**src/rtl/vga_logo_scanner_pkg.sv**
```systemverilog
// Shared 800x600@72Hz timing constants, widths and payload types for the logo scanner.
package vga_logo_scanner_pkg;

  localparam int unsigned CNT_W = 11;
  localparam int unsigned CH_W  = 3;
  localparam int unsigned RGB_W = 3 * CH_W;

  localparam int unsigned H_ACT_DEF = 800;
  localparam int unsigned H_FP_DEF  = 56;
  localparam int unsigned H_SW_DEF  = 120;
  localparam int unsigned H_BP_DEF  = 64;
  localparam int unsigned V_ACT_DEF = 600;
  localparam int unsigned V_FP_DEF  = 37;
  localparam int unsigned V_SW_DEF  = 6;
  localparam int unsigned V_BP_DEF  = 23;

  localparam int unsigned H_TOTAL = H_ACT_DEF + H_FP_DEF + H_SW_DEF + H_BP_DEF;
  localparam int unsigned V_TOTAL = V_ACT_DEF + V_FP_DEF + V_SW_DEF + V_BP_DEF;

  typedef enum logic {
    DIR_UP   = 1'b0,
    DIR_DOWN = 1'b1
  } dir_t;

  typedef struct packed {
    logic [CH_W-1:0] r;
    logic [CH_W-1:0] g;
    logic [CH_W-1:0] b;
  } rgb_t;

endpackage

```
**src/rtl/vga_logo_scanner_timing.sv**
```systemverilog
// Raster counters plus stage-0 decode: sync windows, active area and last-pixel flag.
module vga_logo_scanner_timing
  import vga_logo_scanner_pkg::*;
#(
  parameter int unsigned H_ACT    = H_ACT_DEF,
  parameter int unsigned H_FP     = H_FP_DEF,
  parameter int unsigned H_SW     = H_SW_DEF,
  parameter int unsigned H_BP     = H_BP_DEF,
  parameter int unsigned V_ACT    = V_ACT_DEF,
  parameter int unsigned V_FP     = V_FP_DEF,
  parameter int unsigned V_SW     = V_SW_DEF,
  parameter int unsigned V_BP     = V_BP_DEF,
  parameter bit          SYNC_POL = 1'b1
) (
  input  logic             clk,
  input  logic             rst,
  output logic [CNT_W-1:0] x,
  output logic [CNT_W-1:0] y,
  output logic             hs0_c,
  output logic             vs0_c,
  output logic             active_c,
  output logic             frame_end_c
);

  localparam int unsigned H_TOT = H_ACT + H_FP + H_SW + H_BP;
  localparam int unsigned V_TOT = V_ACT + V_FP + V_SW + V_BP;

  localparam logic [CNT_W-1:0] X_LAST = CNT_W'(H_TOT - 1);
  localparam logic [CNT_W-1:0] Y_LAST = CNT_W'(V_TOT - 1);
  localparam logic [CNT_W-1:0] X_ACT  = CNT_W'(H_ACT);
  localparam logic [CNT_W-1:0] Y_ACT  = CNT_W'(V_ACT);
  localparam logic [CNT_W-1:0] HS_ON  = CNT_W'(H_ACT + H_FP);
  localparam logic [CNT_W-1:0] HS_OFF = CNT_W'(H_ACT + H_FP + H_SW);
  localparam logic [CNT_W-1:0] VS_ON  = CNT_W'(V_ACT + V_FP);
  localparam logic [CNT_W-1:0] VS_OFF = CNT_W'(V_ACT + V_FP + V_SW);

  logic line_end_c;

  assign line_end_c  = (x == X_LAST);
  assign frame_end_c = line_end_c && (y == Y_LAST);
  assign active_c    = (x < X_ACT) && (y < Y_ACT);
  assign hs0_c       = ((x >= HS_ON) && (x < HS_OFF)) ? SYNC_POL : ~SYNC_POL;
  assign vs0_c       = ((y >= VS_ON) && (y < VS_OFF)) ? SYNC_POL : ~SYNC_POL;

  // Pixel counter wraps each line; line counter advances on line end and wraps per frame.
  always_ff @(posedge clk or negedge rst) begin
    if (!rst) begin
      x <= '0;
      y <= '0;
    end else if (line_end_c) begin
      x <= '0;
      y <= (y == Y_LAST) ? '0 : y + CNT_W'(1);
    end else begin
      x <= x + CNT_W'(1);
    end
  end

endmodule

```
**src/rtl/vga_logo_scanner.sv**
```systemverilog
// Raster source for the logo painters: scroll bouncer, frame divider and aligned colour/sync stage.
module vga_logo_scanner
  import vga_logo_scanner_pkg::*;
#(
  parameter int unsigned      H_ACT     = H_ACT_DEF,
  parameter int unsigned      H_FP      = H_FP_DEF,
  parameter int unsigned      H_SW      = H_SW_DEF,
  parameter int unsigned      H_BP      = H_BP_DEF,
  parameter int unsigned      V_ACT     = V_ACT_DEF,
  parameter int unsigned      V_FP      = V_FP_DEF,
  parameter int unsigned      V_SW      = V_SW_DEF,
  parameter int unsigned      V_BP      = V_BP_DEF,
  parameter bit               SYNC_POL  = 1'b1,
  parameter int unsigned      DELT_MAX  = 200,
  parameter int unsigned      FRAME_DIV = 2,
  parameter logic [RGB_W-1:0] FG_RGB    = 9'h1FF,
  parameter logic [RGB_W-1:0] BG_RGB    = 9'h000
) (
  input  logic             clk,
  input  logic             rst,
  input  logic             scroll_en,
  input  logic             hit,
  output logic [CNT_W-1:0] x,
  output logic [CNT_W-1:0] y,
  output logic [CNT_W-1:0] delt,
  output logic             frame_sof,
  output logic             hs,
  output logic             vs,
  output logic [CH_W-1:0]  r,
  output logic [CH_W-1:0]  g,
  output logic [CH_W-1:0]  b
);

  localparam int unsigned      FDW     = (FRAME_DIV > 1) ? $clog2(FRAME_DIV) : 1;
  localparam logic [FDW-1:0]   FD_LAST = FDW'(FRAME_DIV - 1);
  localparam logic [CNT_W-1:0] DMAX    = CNT_W'(DELT_MAX);
  localparam logic [CNT_W-1:0] DMAX_M1 = CNT_W'(DELT_MAX - 1);

  logic             hs0_c;
  logic             vs0_c;
  logic             active_c;
  logic             frame_end_c;
  logic             step_c;
  dir_t             dir;
  dir_t             dir_next;
  logic [CNT_W-1:0] delt_next;
  logic [FDW-1:0]   fcnt;
  logic [FDW-1:0]   fcnt_next;
  rgb_t             pix;

  vga_logo_scanner_timing #(
    .H_ACT    (H_ACT),
    .H_FP     (H_FP),
    .H_SW     (H_SW),
    .H_BP     (H_BP),
    .V_ACT    (V_ACT),
    .V_FP     (V_FP),
    .V_SW     (V_SW),
    .V_BP     (V_BP),
    .SYNC_POL (SYNC_POL)
  ) u_timing (
    .clk         (clk),
    .rst         (rst),
    .x           (x),
    .y           (y),
    .hs0_c       (hs0_c),
    .vs0_c       (vs0_c),
    .active_c    (active_c),
    .frame_end_c (frame_end_c)
  );

  // Bouncer state: direction, scroll offset and frame divider, all updated only at frame end.
  always_ff @(posedge clk or negedge rst) begin
    if (!rst) begin
      dir  <= DIR_UP;
      delt <= '0;
      fcnt <= '0;
    end else begin
      dir  <= dir_next;
      delt <= delt_next;
      fcnt <= fcnt_next;
    end
  end

  // Frame divider and direction reversal at the travel limits.
  always_comb begin
    fcnt_next = fcnt;
    step_c    = 1'b0;
    dir_next  = dir;
    if (frame_end_c) begin
      if (fcnt == FD_LAST) begin
        fcnt_next = '0;
        step_c    = scroll_en;
      end else begin
        fcnt_next = fcnt + FDW'(1);
      end
    end
    if (step_c) begin
      if ((dir == DIR_UP) && (delt == DMAX)) begin
        dir_next = DIR_DOWN;
      end else if ((dir == DIR_DOWN) && (delt == '0)) begin
        dir_next = DIR_UP;
      end
    end
  end

  // Next scroll offset; a limit hit reflects immediately so delt never overshoots.
  always_comb begin
    delt_next = delt;
    if (step_c) begin
      if (dir == DIR_UP) begin
        delt_next = (delt == DMAX) ? DMAX_M1 : delt + CNT_W'(1);
      end else begin
        delt_next = (delt == '0) ? CNT_W'(1) : delt - CNT_W'(1);
      end
    end
  end

  // Stage 1: register syncs, start-of-frame and colour together so they leave aligned.
  always_ff @(posedge clk or negedge rst) begin
    if (!rst) begin
      hs        <= ~SYNC_POL;
      vs        <= ~SYNC_POL;
      frame_sof <= 1'b0;
      pix       <= '0;
    end else begin
      hs        <= hs0_c;
      vs        <= vs0_c;
      frame_sof <= frame_end_c;
      pix       <= active_c ? rgb_t'(hit ? FG_RGB : BG_RGB) : '0;
    end
  end

  assign r = pix.r;
  assign g = pix.g;
  assign b = pix.b;

endmodule

```
**config.mk**
```make
export PLATFORM = ihp-sg13g2
export DESIGN_NAME = vga_logo_scanner
export DESIGN_NICKNAME = d
export VERILOG_FILES = /design/src/rtl/vga_logo_scanner_pkg.sv /design/src/rtl/vga_logo_scanner_timing.sv /design/src/rtl/vga_logo_scanner.sv
export SDC_FILE = /design/constraint.sdc
export NUM_CORES = 1
export LEC_CHECK = 0
export ABC_AREA = 1
export BUFFER_PORTS_ARGS = -buffer_cell sg13g2_buf_1
export CORE_MARGIN = 35
export CORE_UTILIZATION = 49
export CTS_CLUSTER_DIAMETER = 80
export CTS_CLUSTER_SIZE = 8
export DETAILED_ROUTE_END_ITERATION = 10
export PLACE_DENSITY = 0.83
export SETUP_SLACK_MARGIN = 0.2
export SYNTH_ARGS = -nofsm -noshare
export SYNTH_HDL_FRONTEND = slang
export SYNTH_SLANG_ARGS = --single-unit
export TNS_END_PERCENT = 50
```
**constraint.sdc**
```tcl
create_clock -name clk -period 3.4 [get_ports clk]
set_input_delay 0.68 -clock clk [delete_from_list [all_inputs] [get_ports clk]]
set_output_delay 0.68 -clock clk [all_outputs]
set_load 0.02 [all_outputs]
```
# After elaboration in Yosys (flattened, before gate mapping)
# Cells that the tools add are included.
# word_totals
reg_bits	47
input_bits	4
output_inout_bits	45
wordCells	49
# op_classes
add_sub_neg	5
n_lt_le_gt_ge	6
n_eq_ne	3
muxes	14
bitwise_logic	1
n_reduce_logical	9
# op_table
cell	n
two-way mux 11 bit	5
less-than comparator 11 x 10 -> 1 bit, second input constant	4
adder 11 x 1 -> 11 bit, second input constant	3
greater-or-equal comparator 11 x 10 -> 1 bit, second input constant	2
two-way mux 9 bit	2
== test 11 x 10 -> 1 bit, second input constant	1
== test 11 bit, second input constant	1
== test 11 x 8 -> 1 bit, second input constant	1
zero test 11 bit	1
subtractor 11 x 1 -> 11 bit, second input constant	1
two-way mux 1 bit	7
logical AND 1 bit	6
AND reduction 2 bit	1
nonzero test 2 bit	1
adder 1 bit, second input constant	1
NOT 1 bit	1

# Depth between registers and ports, before layout
# Gate-level depths: netlist of run 1.
# depth
word_depth	4
ltp_mapped	11

# Modules after synthesis
# A second synthesis of run 1 with hierarchy kept.
# hier_totals
hier_cells	285
area_unflattened_um2	4069.5
# by_module_without_submodules
mod	instances	cells_each	area_per_inst_um2	seq_area_each_um2
vga_logo_scanner_timing	1	143	2131.9	1077.8
vga_logo_scanner	1	142	1937.6	832.8

# Worst setup path before layout of run 1
# OpenSTA, ideal clock, no wires.
# synth_path
path_kind	reg-to-reg
start	register u_timing.x[0]
end	register dir
setup_time_ns	0.121
t_arrival_ns	1.198
t_required_ns	3.279
setup_slack_ns	2.081
path_stages_with_launch	11
path_buffers	3
path_cell_list	dfrbpq_1 nand3_1 nor2_2 nand3b_1 buf_4 nor2_2 nand3_1 buf_4 buf_8 o21ai_1 nand2b_1
# synth_between
elab_chain_len	4
# synth_lines
element	line	text
from (decl)	vga_logo_scanner_timing.sv:17	output logic [CNT_W-1:0] x,
from (signal assigned)	vga_logo_scanner_timing.sv:54	x <= x + CNT_W'(1);
== test 11 bit	vga_logo_scanner_timing.sv:39	assign line_end_c = (x == X_LAST);
logical AND 1 bit	vga_logo_scanner_timing.sv:40	assign frame_end_c = line_end_c && (y == Y_LAST);
two-way mux 1 bit	vga_logo_scanner.sv:90	if (frame_end_c) begin
AND reduction 2 bit (no line)	--	
to (signal assigned)	vga_logo_scanner.sv:79	dir <= dir_next;
to (decl)	vga_logo_scanner.sv:44	dir_t dir;
# No other way between the ends.
# A chain may end at the register's enable or synchronous reset.

# Worst setup path in the final report of run 1
# layout_path
start	register u_timing.x[0]
end	register delt[3]
# layout_between
elab_chain_len	3
# layout_lines
element	line	text
== test 11 bit	vga_logo_scanner_timing.sv:39	
logical AND 1 bit	vga_logo_scanner_timing.sv:40	
two-way mux 1 bit	vga_logo_scanner.sv:90	
to (signal assigned)	vga_logo_scanner.sv:80	delt <= delt_next;
to (decl)	vga_logo_scanner.sv:25	output logic [CNT_W-1:0] delt,
# No other way between the ends.

==> flow_metrics.env, run 1 <==
export IMPL_arrival_ns=1.90
export IMPL_status="finished, final reports clean"
export IMPL_cts_hold_buf=0
export IMPL_yosys_register_bits=39
export IMPL_wl_um=7890
export IMPL_skew_ns=0.00766
export IMPL_hp_start="u_timing.y[10]$_DFFE_PN0P_"
export IMPL_cap_violations=0
export IMPL_drv_fanout=0
export IMPL_cp_slowest_stage_delay_ns=0.31
export IMPL_ys_types=27
export IMPL_clock_latency_ns=0.22
export IMPL_stdcell_count=329
export IMPL_drtAntennaViolNets=0
export IMPL_core_area_mm2=0.00785
export IMPL_hold_depth=1
export IMPL_cts_setup_buffers=0
export IMPL_syn_to_final_growth_pct=10.6
export IMPL_layout_min_cycle_time_ns=1.80
export IMPL_hold_viol=0
export IMPL_die_h_um=160
export IMPL_r2r_end="delt[3]$_DFFE_PN0P_"
export IMPL_ff2ff_path_depth=8
export IMPL_hpwl_um=6450
export IMPL_via_count=1893
export IMPL_synth_comb_area_leader="simple AND/OR/NAND/NOR gates"
export IMPL_ir_drop_mv=3.50
export IMPL_r2r_slack_ns=1.60
export IMPL_setup_slack_ns=1.60
export IMPL_synth_area_mm2=0.00401
export IMPL_avgRoutedWirePerCell_um=24.0
export IMPL_drc=0
export IMPL_yosysWarnings=1
export IMPL_finalNetCount=334
export IMPL_setup_viol=0
export IMPL_grt_pass1_vias=1851
export IMPL_taps=0
export IMPL_dp_slack_ns=1.63
export IMPL_grt_first_pass_wirelength_um=12000
export IMPL_std_cell_rows=23
export IMPL_dieArea_mm2=0.0257
export IMPL_period_share_pct=52.9
export IMPL_seqPwrFrac_pct=73.1
export IMPL_worstMarginPinSlew_ns=0.376
export IMPL_critical_path_top_delay_family="simple AND/OR/NAND/NOR gates"
export IMPL_swShare_pct=14.5
export IMPL_overflow=0
export IMPL_antenna_found_initial=0
export IMPL_synth_compound_area_share_pct=7.78
export IMPL_switchingPower_uw=122
export IMPL_cts_resized=0
export IMPL_critPathSlowestCell="nand3_1"
export IMPL_cts_clk_slew_worst_paths_ns=0.04
export IMPL_cp_required_ns=3.50
export IMPL_tns_ns=0
export IMPL_power_uw=836
export IMPL_critPathMaxFanout=8
export IMPL_initial_core_util_pct=51.1
export IMPL_leakage_uw=0.230
export IMPL_endpoint_kind="flip-flop"
export IMPL_r2r_start="u_timing.x[0]$_DFF_PN0_"
export IMPL_antennaDiodeCount=0
export IMPL_rsz0062_at_grt="false"
export IMPL_hold_end="u_timing.y[10]$_DFFE_PN0P_"
export IMPL_hold_class="reg2reg"
export IMPL_dr_first_iter_drc_count=95
export IMPL_critPathBufInv=1
export IMPL_p_comb_share_pct=3.3
export IMPL_viasPerCell=5.75
export IMPL_final_common_cell="buf_1"
export IMPL_crit_cells=8
export IMPL_syn_nets=279
export IMPL_ios=49
export IMPL_yosysSeqAreaShare_pct=47.7
export IMPL_avgSynthCellArea_um2=14.6
export IMPL_syn_inst=275
export IMPL_synth_mux_area_share_pct=0
export IMPL_p_int_uw=715
export IMPL_dpl_cell_area_mm2=0.00430
export IMPL_final_cell_area_mm2=0.00443
export IMPL_cts_tree="built"
export IMPL_h_tree_depth=3
export IMPL_track_usage_pct=4.17
export IMPL_cp_start_kind="flip-flop"
export IMPL_cts_sinks=39
export IMPL_portBuffers=48
export IMPL_grt_max_degree=9
export IMPL_cts_buffer_depth=2
export IMPL_max_slew_margin_pct=85.0
export IMPL_synthXorXnorAreaFrac_pct=6.52
export IMPL_finalWeightedCongestion=0.554
export IMPL_fp_dieW_um=160
export IMPL_synth_simple_gate_area_share_pct=29.9
export IMPL_slew_violations=0
export IMPL_dr_pass1_iters=5
export IMPL_crit_chain="nand3_1 -> nor2_2 -> nand3b_1 -> nor2_2 -> nand3_1 -> buf_1 -> a21oi_1 -> a21oi_1"
export IMPL_cts_buffers=9
export IMPL_cts_root_buffer="buf_4"
export IMPL_p_per_area_mw_per_mm2=189
export IMPL_mostFrequentLayoutCells="buf_1 (57), dfrbpq_1 (39), nor2_1 (37)"
export IMPL_dp_cells=319
export IMPL_fmax_ghz=0.556
export IMPL_worstSetupPathType="reg2reg"
export IMPL_pwr_share_clk_pct=23.6
export IMPL_drive_above_1_share_pct=6.99
per-layer routing:
layer,up-vias,routed length (um),track usage [%],share of wire [%]
Metal1,1025,-,-,-
Metal2,838,3930,9.67,50
Metal3,28,3820,7.24,48
Metal4,2,119,0,1.5
Metal5,-,13,0,0.16
final cells by class:
cell class                 instances  area (um2)
clock buffer                       9         131
clock inverter                     1        5.44
fill                             439        3410
inverter                          36         201
multi-input combinational        187        1770
sequential                        39        1910
timing repair buffer              57         414
worst max-delay path by stage:
| stage | startpoint | endpoint | slack [ns] |
|---|---|---|---|
| after CTS | u_timing.x[0]$_DFF_PN0_ | delt[5]$_DFFE_PN0P_ | 1.60 |
| after global placement | u_timing.x[0]$_DFF_PN0_ | delt[3]$_DFFE_PN0P_ | 1.71 |
| after global routing | u_timing.x[0]$_DFF_PN0_ | delt[3]$_DFFE_PN0P_ | 1.42 |
| after floorplan | u_timing.x[0]$_DFF_PN0_ | dir$_DFFE_PN0P_ | 2.08 |
| final | u_timing.x[0]$_DFF_PN0_ | delt[3]$_DFFE_PN0P_ | 1.60 |
| after detailed placement | u_timing.x[0]$_DFF_PN0_ | delt[5]$_DFFE_PN0P_ | 1.63 |
registers in the layout, summed over array words and instances, names as in the netlist:
register	cells
delt	11
fcnt	1
u_timing.x	11
frame_sof	1
dir	1
vs	1
u_timing.y	11
b	1
hs	1
power groups by stage:
stage,Sequential [uW],Clock [uW],Combinational [uW]
after CTS,611,203,28.5
final,611,198,27.8
after global placement,618,0,27.8
after global routing,611,220,30.8
after detailed placement,618,0,28.4
after floorplan,620,0,12.7
stage by stage:
stage	utilization, %	hold slack [ns]
3_5_place_dp	54.8	0.283
6_report	56.5	0.291
5_1_grt	56.5	0.308
2_1_floorplan	-	0.277
3_3_place_gp	54.8	0.281
4_1_cts	56.5	0.295
synth_stat cells:
master | count | share of area [%]
nand2_1 | 28 | 5.1
nand4_1 | 6 | 1.6
buf_1 | 10 | 1.8
nor2_1 | 37 | 6.7
buf_8 | 1 | 0.59
buf_4 | 2 | 0.72
nor2b_2 | 1 | 0.32
nand3_1 | 16 | 3.6
xor2_1 | 3 | 1.1
nor4_2 | 1 | 0.54
nor2_2 | 6 | 1.6
and3_1 | 3 | 0.95
nand3b_1 | 4 | 1.3
nand2b_1 | 8 | 1.8
nor4_1 | 2 | 0.54
inv_2 | 3 | 0.54
nor3_2 | 2 | 0.81
xnor2_1 | 15 | 5.4
and2_1 | 2 | 0.45
nor2b_1 | 8 | 1.8
a21oi_1 | 17 | 3.8
dfrbpq_1 | 39 | 48
nor3_1 | 12 | 2.7
inv_1 | 33 | 4.5
a21oi_2 | 1 | 0.36
o21ai_1 | 11 | 2.5
a22oi_1 | 4 | 1.1
logic make-up after synthesis:
group / count (synthesis)
xor+xnor: 18
flops: 39
simple gates: 136
compound gates: 33
buf+inv: 49
No activity file was read; power rests on OpenSTA's default activity.
==> inputs of run 2 (changes only) <==
ABC_AREA = 0   (was 1)
clock period = 1.8 ns   (was 3.4 ns; I/O delays follow)
==> run 2 against run 1 <==
Against the previous run:
- core utilization increased by 1.0 points
- non-clock buffer count grew 10
- final area increased by 2.9%
- critical path depth decreased by 1
- worst hold slack got worse by 0.011 ns
- sequential share of layout area is 1.2 points lower
- flip-flop and latch count unchanged
- combinational power rose by 5%
- setup slack lost 1.3 ns
- sequential power grew 88%
==> flow_metrics.env, run 2 <==
export IMPL_fp_dieW_um=161
export IMPL_swShare_pct=13.6
export IMPL_max_slew_margin_pct=85.1
export IMPL_yosys_area_top_type="dfrbpq_1"
export IMPL_r2r_slack_ns=0.33
export IMPL_fill_cells=451
export IMPL_grtUsagemetal4_pct=0
export IMPL_top_regs="delt: 11 flops, u_timing.x: 11 flops, u_timing.y: 11 flops"
export IMPL_wl_metal2_um=4590
export IMPL_syn_nets=264
export IMPL_via_count=2084
export IMPL_cts_root_buffer="buf_4"
export IMPL_p_per_area_mw_per_mm2=341
export IMPL_avgRoutedWirePerCell_um=27.2
export IMPL_dpl_cell_area_mm2=0.00440
export IMPL_route_metal4_wl_um=325
export IMPL_finalNetCount=326
export IMPL_synth_top_cell_area_share_pct=46.7
export IMPL_h_tree_depth=3
export IMPL_syn_inst=260
export IMPL_grt_pass1_vias=2011
export IMPL_hp_start="fcnt$_DFFE_PN0P_"
export IMPL_cp_start_kind="flip-flop"
export IMPL_slew_violations=0
export IMPL_skew_ns=0.00880
export IMPL_cts_tree="built"
export IMPL_syn_to_final_growth_pct=11.5
export IMPL_ff2ff_path_depth=7
export IMPL_endpoint_kind="flip-flop"
export IMPL_clock_latency_ns=0.23
export IMPL_setup_viol=0
export IMPL_yosys_register_bits=39
export IMPL_dieArea_mm2=0.0260
export IMPL_pwr_share_clk_pct=24.0
export IMPL_period_share_pct=81.9
export IMPL_rsz0062_at_grt="false"
export IMPL_grt_first_pass_wirelength_um=13300
export IMPL_seqCellArea_mm2=0.00191
export IMPL_top_usage_layer="Metal2"
export IMPL_p_int_uw=1340
export IMPL_cts_buffers=9
export IMPL_antennaDiodeCount=0
export IMPL_switchingPower_uw=211
export IMPL_tns_ns=0
export IMPL_leakage_uw=0.225
export IMPL_wl_um=8720
export IMPL_hold_class="reg2reg"
export IMPL_std_cell_rows=23
export IMPL_power_uw=1550
export IMPL_yosysWarnings=1
export IMPL_portBuffers=48
export IMPL_die_h_um=161
export IMPL_worstSetupPathType="reg2reg"
export IMPL_hold_depth=1
export IMPL_viasPerCell=6.49
export IMPL_finalWeightedCongestion=0.542
export IMPL_drv_fanout=0
export IMPL_core_area_mm2=0.00793
export IMPL_synth_ff_type="dfrbpq_1"
export IMPL_grt_use_metal3_pct=6.90
export IMPL_r2r_end="delt[10]$_DFFE_PN0P_"
export IMPL_avgSynthCellArea_um2=15.7
export IMPL_final_common_cell="buf_1"
export IMPL_hpwl_um=6990
export IMPL_ys_types=30
export IMPL_seqPwrFrac_pct=74.1
export IMPL_final_cell_area_mm2=0.00456
export IMPL_status="finished, final reports clean"
export IMPL_hold_viol=0
export IMPL_worstMarginPinSlew_ns=0.373
export IMPL_initial_core_util_pct=51.6
export IMPL_ir_drop_mv=3.85
export IMPL_dr_first_iter_drc_count=187
export IMPL_synth_area_top_cells="dfrbpq_1 (47%), xnor2_1 (6.0%), o21ai_1 (4.2%)"
export IMPL_mostFrequentLayoutCells="buf_1 (66), dfrbpq_1 (39), nor2_1 (22)"
export IMPL_multiInputGateArea_mm2=0.00195
export IMPL_ys_top_cells_by_count="dfrbpq_1 (39), nor2_1 (22), o21ai_1 (19)"
export IMPL_grt_max_degree=9
export IMPL_metal3_length_um=3810
export IMPL_ios=49
export IMPL_cts_sinks=39
export IMPL_cts_clk_slew_worst_paths_ns=0.04
export IMPL_p_comb_share_pct=1.9
export IMPL_cap_violations=0
export IMPL_drc=0
export IMPL_dr_pass1_iters=4
export IMPL_fmax_ghz=0.678
export IMPL_use_metal2_pct=11.7
export IMPL_overflow=0
export IMPL_yosysMostFrequentCell="dfrbpq_1"
export IMPL_arrival_ns=1.57
export IMPL_taps=0
export IMPL_synth_area_mm2=0.00409
export IMPL_r2r_start="u_timing.x[1]$_DFF_PN0_"
export IMPL_track_usage_pct=4.52
export IMPL_hold_end="fcnt$_DFFE_PN0P_"
export IMPL_antenna_found_initial=0
export IMPL_yosysSeqAreaShare_pct=46.7
export IMPL_cts_buffer_depth=2
export IMPL_critPathMaxFanout=7
export IMPL_drtAntennaViolNets=0
export IMPL_layout_min_cycle_time_ns=1.47
export IMPL_cp_required_ns=1.90
export IMPL_drive_above_1_share_pct=4.67
[run 2: cell types whose count changed in the layout (fill, tap and decap cells not counted), sizes merged, moves of 5 or more]
cell   before  now
and4        0    5
nor2       43   22
nor3       14   20
and2        2    9
a21o        0    6
nand3      16   11
nand2      28   17
a21oi      18   11
inv        37   15
o21ai      11   19
buf        66   76
[run 2: critical path, stage by stage, from the launching register on]
cell and delay [ns]:
dfrbpq_1 0.23, and4_1 0.26, and4_1 0.26, nand4_1 0.14
buf_2 0.12, buf_1 0.14, o21ai_1 0.12, a221oi_1 0.09
[run 2: power groups by stage]
stage          Sequential [uW]  Clock [uW]  Combinational, uW
2_1_floorplan             1170           0               9.55
3_3_place_gp              1160           0               29.8
3_5_place_dp              1160           0               30.2
4_1_cts                   1150         382               30.2
5_1_grt                   1150         419               32.2
6_report                  1150         373               29.3
[run 2: final cells by class]
class / instances / area share, %
clock buffers: 9 / 2.86
repair buffers: 67 / 10.7
clock inverters: 1 / 0.119
multi-input cells: 191 / 42.8
inverters: 14 / 1.67
flip-flops and latches: 39 / 41.9
[run 2: how the worst max path moves through the flow]
stage | end | from | cells past startpoint | slack (ns)
floorplan | delt[5]$_DFFE_PN0P_ | u_timing.x[1]$_DFF_PN0_ | 8 | 0.52
detailed placement | delt[10]$_DFFE_PN0P_ | u_timing.x[0]$_DFF_PN0_ | 6 | 0.29
global route | delt[10]$_DFFE_PN0P_ | u_timing.x[0]$_DFF_PN0_ | 7 | 0.22
global placement | delt[10]$_DFFE_PN0P_ | u_timing.x[0]$_DFF_PN0_ | 6 | 0.38
CTS | delt[10]$_DFFE_PN0P_ | u_timing.x[0]$_DFF_PN0_ | 6 | 0.29
finish | delt[10]$_DFFE_PN0P_ | u_timing.x[1]$_DFF_PN0_ | 7 | 0.33
[run 2: through the flow]
step	setup WS, ns	util (%)	hold slack (ns)	cells
global placement	0.379	55.5	0.268	308
global route	0.217	57.5	0.285	321
finish	0.326	57.5	0.279	321
CTS	0.287	57.2	0.280	318
detailed placement	0.294	55.5	0.270	308
floorplan	0.516	-	0.255	260
[run 2: per-layer routing]
layer   vias to the layer above  share of wire (%)
Metal4                        0                3.7
Metal1                     1056                  -
Metal3                       68                 44
Metal2                      960                 53
Metal5                        -                  0
[run 2: what timing repair did]
| action | in CTS | in global routing |
|---|---|---|
| setup buffers | 0 | 3 |
| resized for setup | 0 | 0 |
| endpoints found under the setup margin | 0 | 5 |
| hold buffers | 0 | 0 |
| hold endpoints to repair | 0 | 0 |
[run 2: cell families after synthesis]
logic type | share of synthesized area, %
DFF | 46.7
muxes | 0.887
and+or+nand+nor | 28.2
buffers and inverters | 5.63
xor gates and xnor gates | 7.81
AOI/OAI and AO/OA | 10.8
==> inputs of run 3 (changes only) <==
ABC_AREA = 1   (was 0)
PLACE_DENSITY = 0.86   (was 0.83)
clock period = 1.3 ns   (was 1.8 ns; I/O delays follow)
==> run 3 against run 2 <==
Against the previous run:
- the run now ends with negative setup slack unresolved
- highest routed layer unchanged
- maximum frequency increased by 12%
- flip-flop and latch count unchanged
- critical path depth increased by 6
- total power increased by 47%
- largest power group unchanged
- die area decreased by 1.2%
- cell count increased by 25%
- core utilization increased by 8.6 points
==> flow_metrics.env, run 3 (synthesized netlist as in run 1, its figures left out) <==
export IMPL_skew_ns=0.00681
export IMPL_ios=49
export IMPL_pwr_share_clk_pct=26.2
export IMPL_crit_chain="nand3_1 -> buf_1 -> buf_2 -> buf_1 -> buf_2 -> buf_1 -> buf_1 -> buf_2 -> buf_2 -> buf_2 -> buf_1 -> buf_2 -> xnor2_1"
export IMPL_p_comb_share_pct=3.5
export IMPL_viasPerCell=5.78
export IMPL_std_cell_rows=23
export IMPL_critPathMaxFanout=2
export IMPL_critPathSlowestCell="dfrbpq_2"
export IMPL_fp_dieW_um=160
export IMPL_cts_tree="built"
export IMPL_max_slew_margin_pct=88.0
export IMPL_p_per_area_mw_per_mm2=440
export IMPL_utilization_pct=66.1
export IMPL_dr_pass1_iters=5
export IMPL_cts_buffer_depth=2
export IMPL_core_area_mm2=0.00785
export IMPL_antenna_found_initial=0
export IMPL_violations="negative setup slack"
export IMPL_layout_min_cycle_time_ns=1.31
export IMPL_overflow=0
export IMPL_cts_clk_slew_worst_paths_ns=0.05
export IMPL_hold_class="in2reg"
export IMPL_die_h_um=160
export IMPL_via_count=2318
export IMPL_grt_first_pass_wirelength_um=14000
export IMPL_finalNetCount=400
export IMPL_swShare_pct=15.4
export IMPL_ir_drop_mv=3.23
export IMPL_worstSetupPathType="reg2reg"
export IMPL_fill_cells=416
export IMPL_setup_viol=1
export IMPL_tns_ns=-0.0125
export IMPL_h_tree_depth=3
export IMPL_hpwl_um=6820
export IMPL_cts_sinks=39
export IMPL_avgRoutedWirePerCell_um=24.7
export IMPL_drc=0
export IMPL_taps=0
export IMPL_seqPwrFrac_pct=70.2
export IMPL_switchingPower_uw=351
export IMPL_drtAntennaViolNets=0
export IMPL_initial_core_util_pct=51.1
export IMPL_grt_max_degree=9
export IMPL_setup_slack_ns=-0.0125
export IMPL_rsz0062_at_grt="true"
export IMPL_dieArea_mm2=0.0257
export IMPL_clock_latency_ns=0.23
export IMPL_mostFrequentLayoutCells="buf_1 (108), nor2_1 (30), inv_1 (28)"
export IMPL_antennaDiodeCount=0
export IMPL_cp_slowest_stage_delay_ns=0.19
export IMPL_cts_root_buffer="buf_4"
export IMPL_portBuffers=48
export IMPL_path_common_cell="buf_2"
export IMPL_status="finished, violations left"
export IMPL_grt_pass1_vias=2123
export IMPL_cp_start_kind="flip-flop"
export IMPL_arrival_ns=1.42
export IMPL_worstMarginPinSlew_ns=0.300
export IMPL_leakage_uw=0.191
export IMPL_endpoint_kind="flip-flop"
export IMPL_final_common_cell="buf_1"
export IMPL_top_regs="delt: 11 flops, u_timing.x: 11 flops, u_timing.y: 11 flops"
export IMPL_cap_violations=0
export IMPL_p_int_uw=1930
export IMPL_fmax_ghz=0.762
export IMPL_drv_fanout=0
export IMPL_finalWeightedCongestion=0.536
export IMPL_slew_violations=0
export IMPL_period_share_pct=101
export IMPL_syn_to_final_growth_pct=29.4
export IMPL_cts_hold_buf=0
export IMPL_power_uw=2280
export IMPL_drive_above_1_share_pct=20.4
export IMPL_track_usage_pct=4.73
export IMPL_cp_required_ns=1.41
export IMPL_hold_viol=0
export IMPL_dr_first_iter_drc_count=202
export IMPL_wl_um=9890
export IMPL_holdWs_ns=0.196
export IMPL_cts_buffers=9
-- run 3: cell types whose count changed in the layout (fill, tap and decap cells not counted), moves of 8 or more --
cell / before / now
buf_1: 66 / 108
inv_2: 0 / 8
dfrbpq_2: 0 / 12
buf_2: 1 / 17
inv_1: 15 / 28
dfrbpq_1: 39 / 27
nor2_2: 0 / 13
nor2_1: 22 / 30
o21ai_1: 19 / 11
-- run 3: stage by stage --
step	std cells	area [um2]	worst slack (ns)
after floorplan	275	4020	0.0380
after global placement	339	4470	0.0767
after detailed placement	339	4470	0.0104
after CTS	388	4980	0.0970
after global routing	401	5190	-0.104
final	401	5190	-0.0125
-- run 3: power by group through the flow --
stage	Sequential [uW]	Combinational, uW	Clock, uW
after CTS	1600	80.9	609
after floorplan	1620	33.1	0
after global routing	1600	88.5	668
final	1600	80.9	598
after detailed placement	1620	80.2	0
after global placement	1620	77.9	0
-- run 3: what timing repair did --
| item | 4_1_cts | 5_1_grt |
|---|---|---|
| endpoints found under the setup margin | 24 | 28 |
| resized for setup | 30 | 26 |
| pin swaps | 13 | 18 |
| hold endpoints to repair | 0 | 0 |
| setup buffers | 33 | 13 |
| cloned | 0 | 0 |
-- run 3: final timing paths --
kind,from,endpoint,slack (ns),depth (start not counted)
worst max register to register,u_timing.x[1]$_DFF_PN0_,u_timing.x[3]$_DFF_PN0_,-0.01,13
worst max-delay path,u_timing.x[1]$_DFF_PN0_,u_timing.x[3]$_DFF_PN0_,-0.01,13
worst min register to register,delt[0]$_DFFE_PN0P_,delt[0]$_DFFE_PN0P_,0.31,1
min in group asynchronous,rst,delt[8]$_DFFE_PN0P_,0.34,1
worst min-delay path,hit,b[1]$_DFF_PN0_,0.20,3
max in group asynchronous,rst,b[1]$_DFF_PN0_,0.67,2
-- run 3: layer usage --
layer	global-route usage, %	wire (um)	up-vias
Metal1	-	-	1159
Metal2	11.7	5010	1070
Metal3	7.55	4270	89
Metal4	0.0847	613	0
Metal5	0	0	-
-- run 3: area by class of cell --
class | instances | area [um2] | area share [%]
timing repair buffer | 123 | 989 | 19.1
clock inverter | 1 | 5.44 | 0.105
clock buffer | 15 | 174 | 3.36
multi-input combinational | 187 | 1870 | 36.0
sequential | 39 | 1930 | 37.3
inverter | 36 | 216 | 4.16
-- run 3: critical path: cells and delay by family (launching register included) --
kind	cells	cell delay, ns
buf+inv	11	0.77
flops	1	0.19
simple gates	1	0.11
xor+xnor	1	0.11
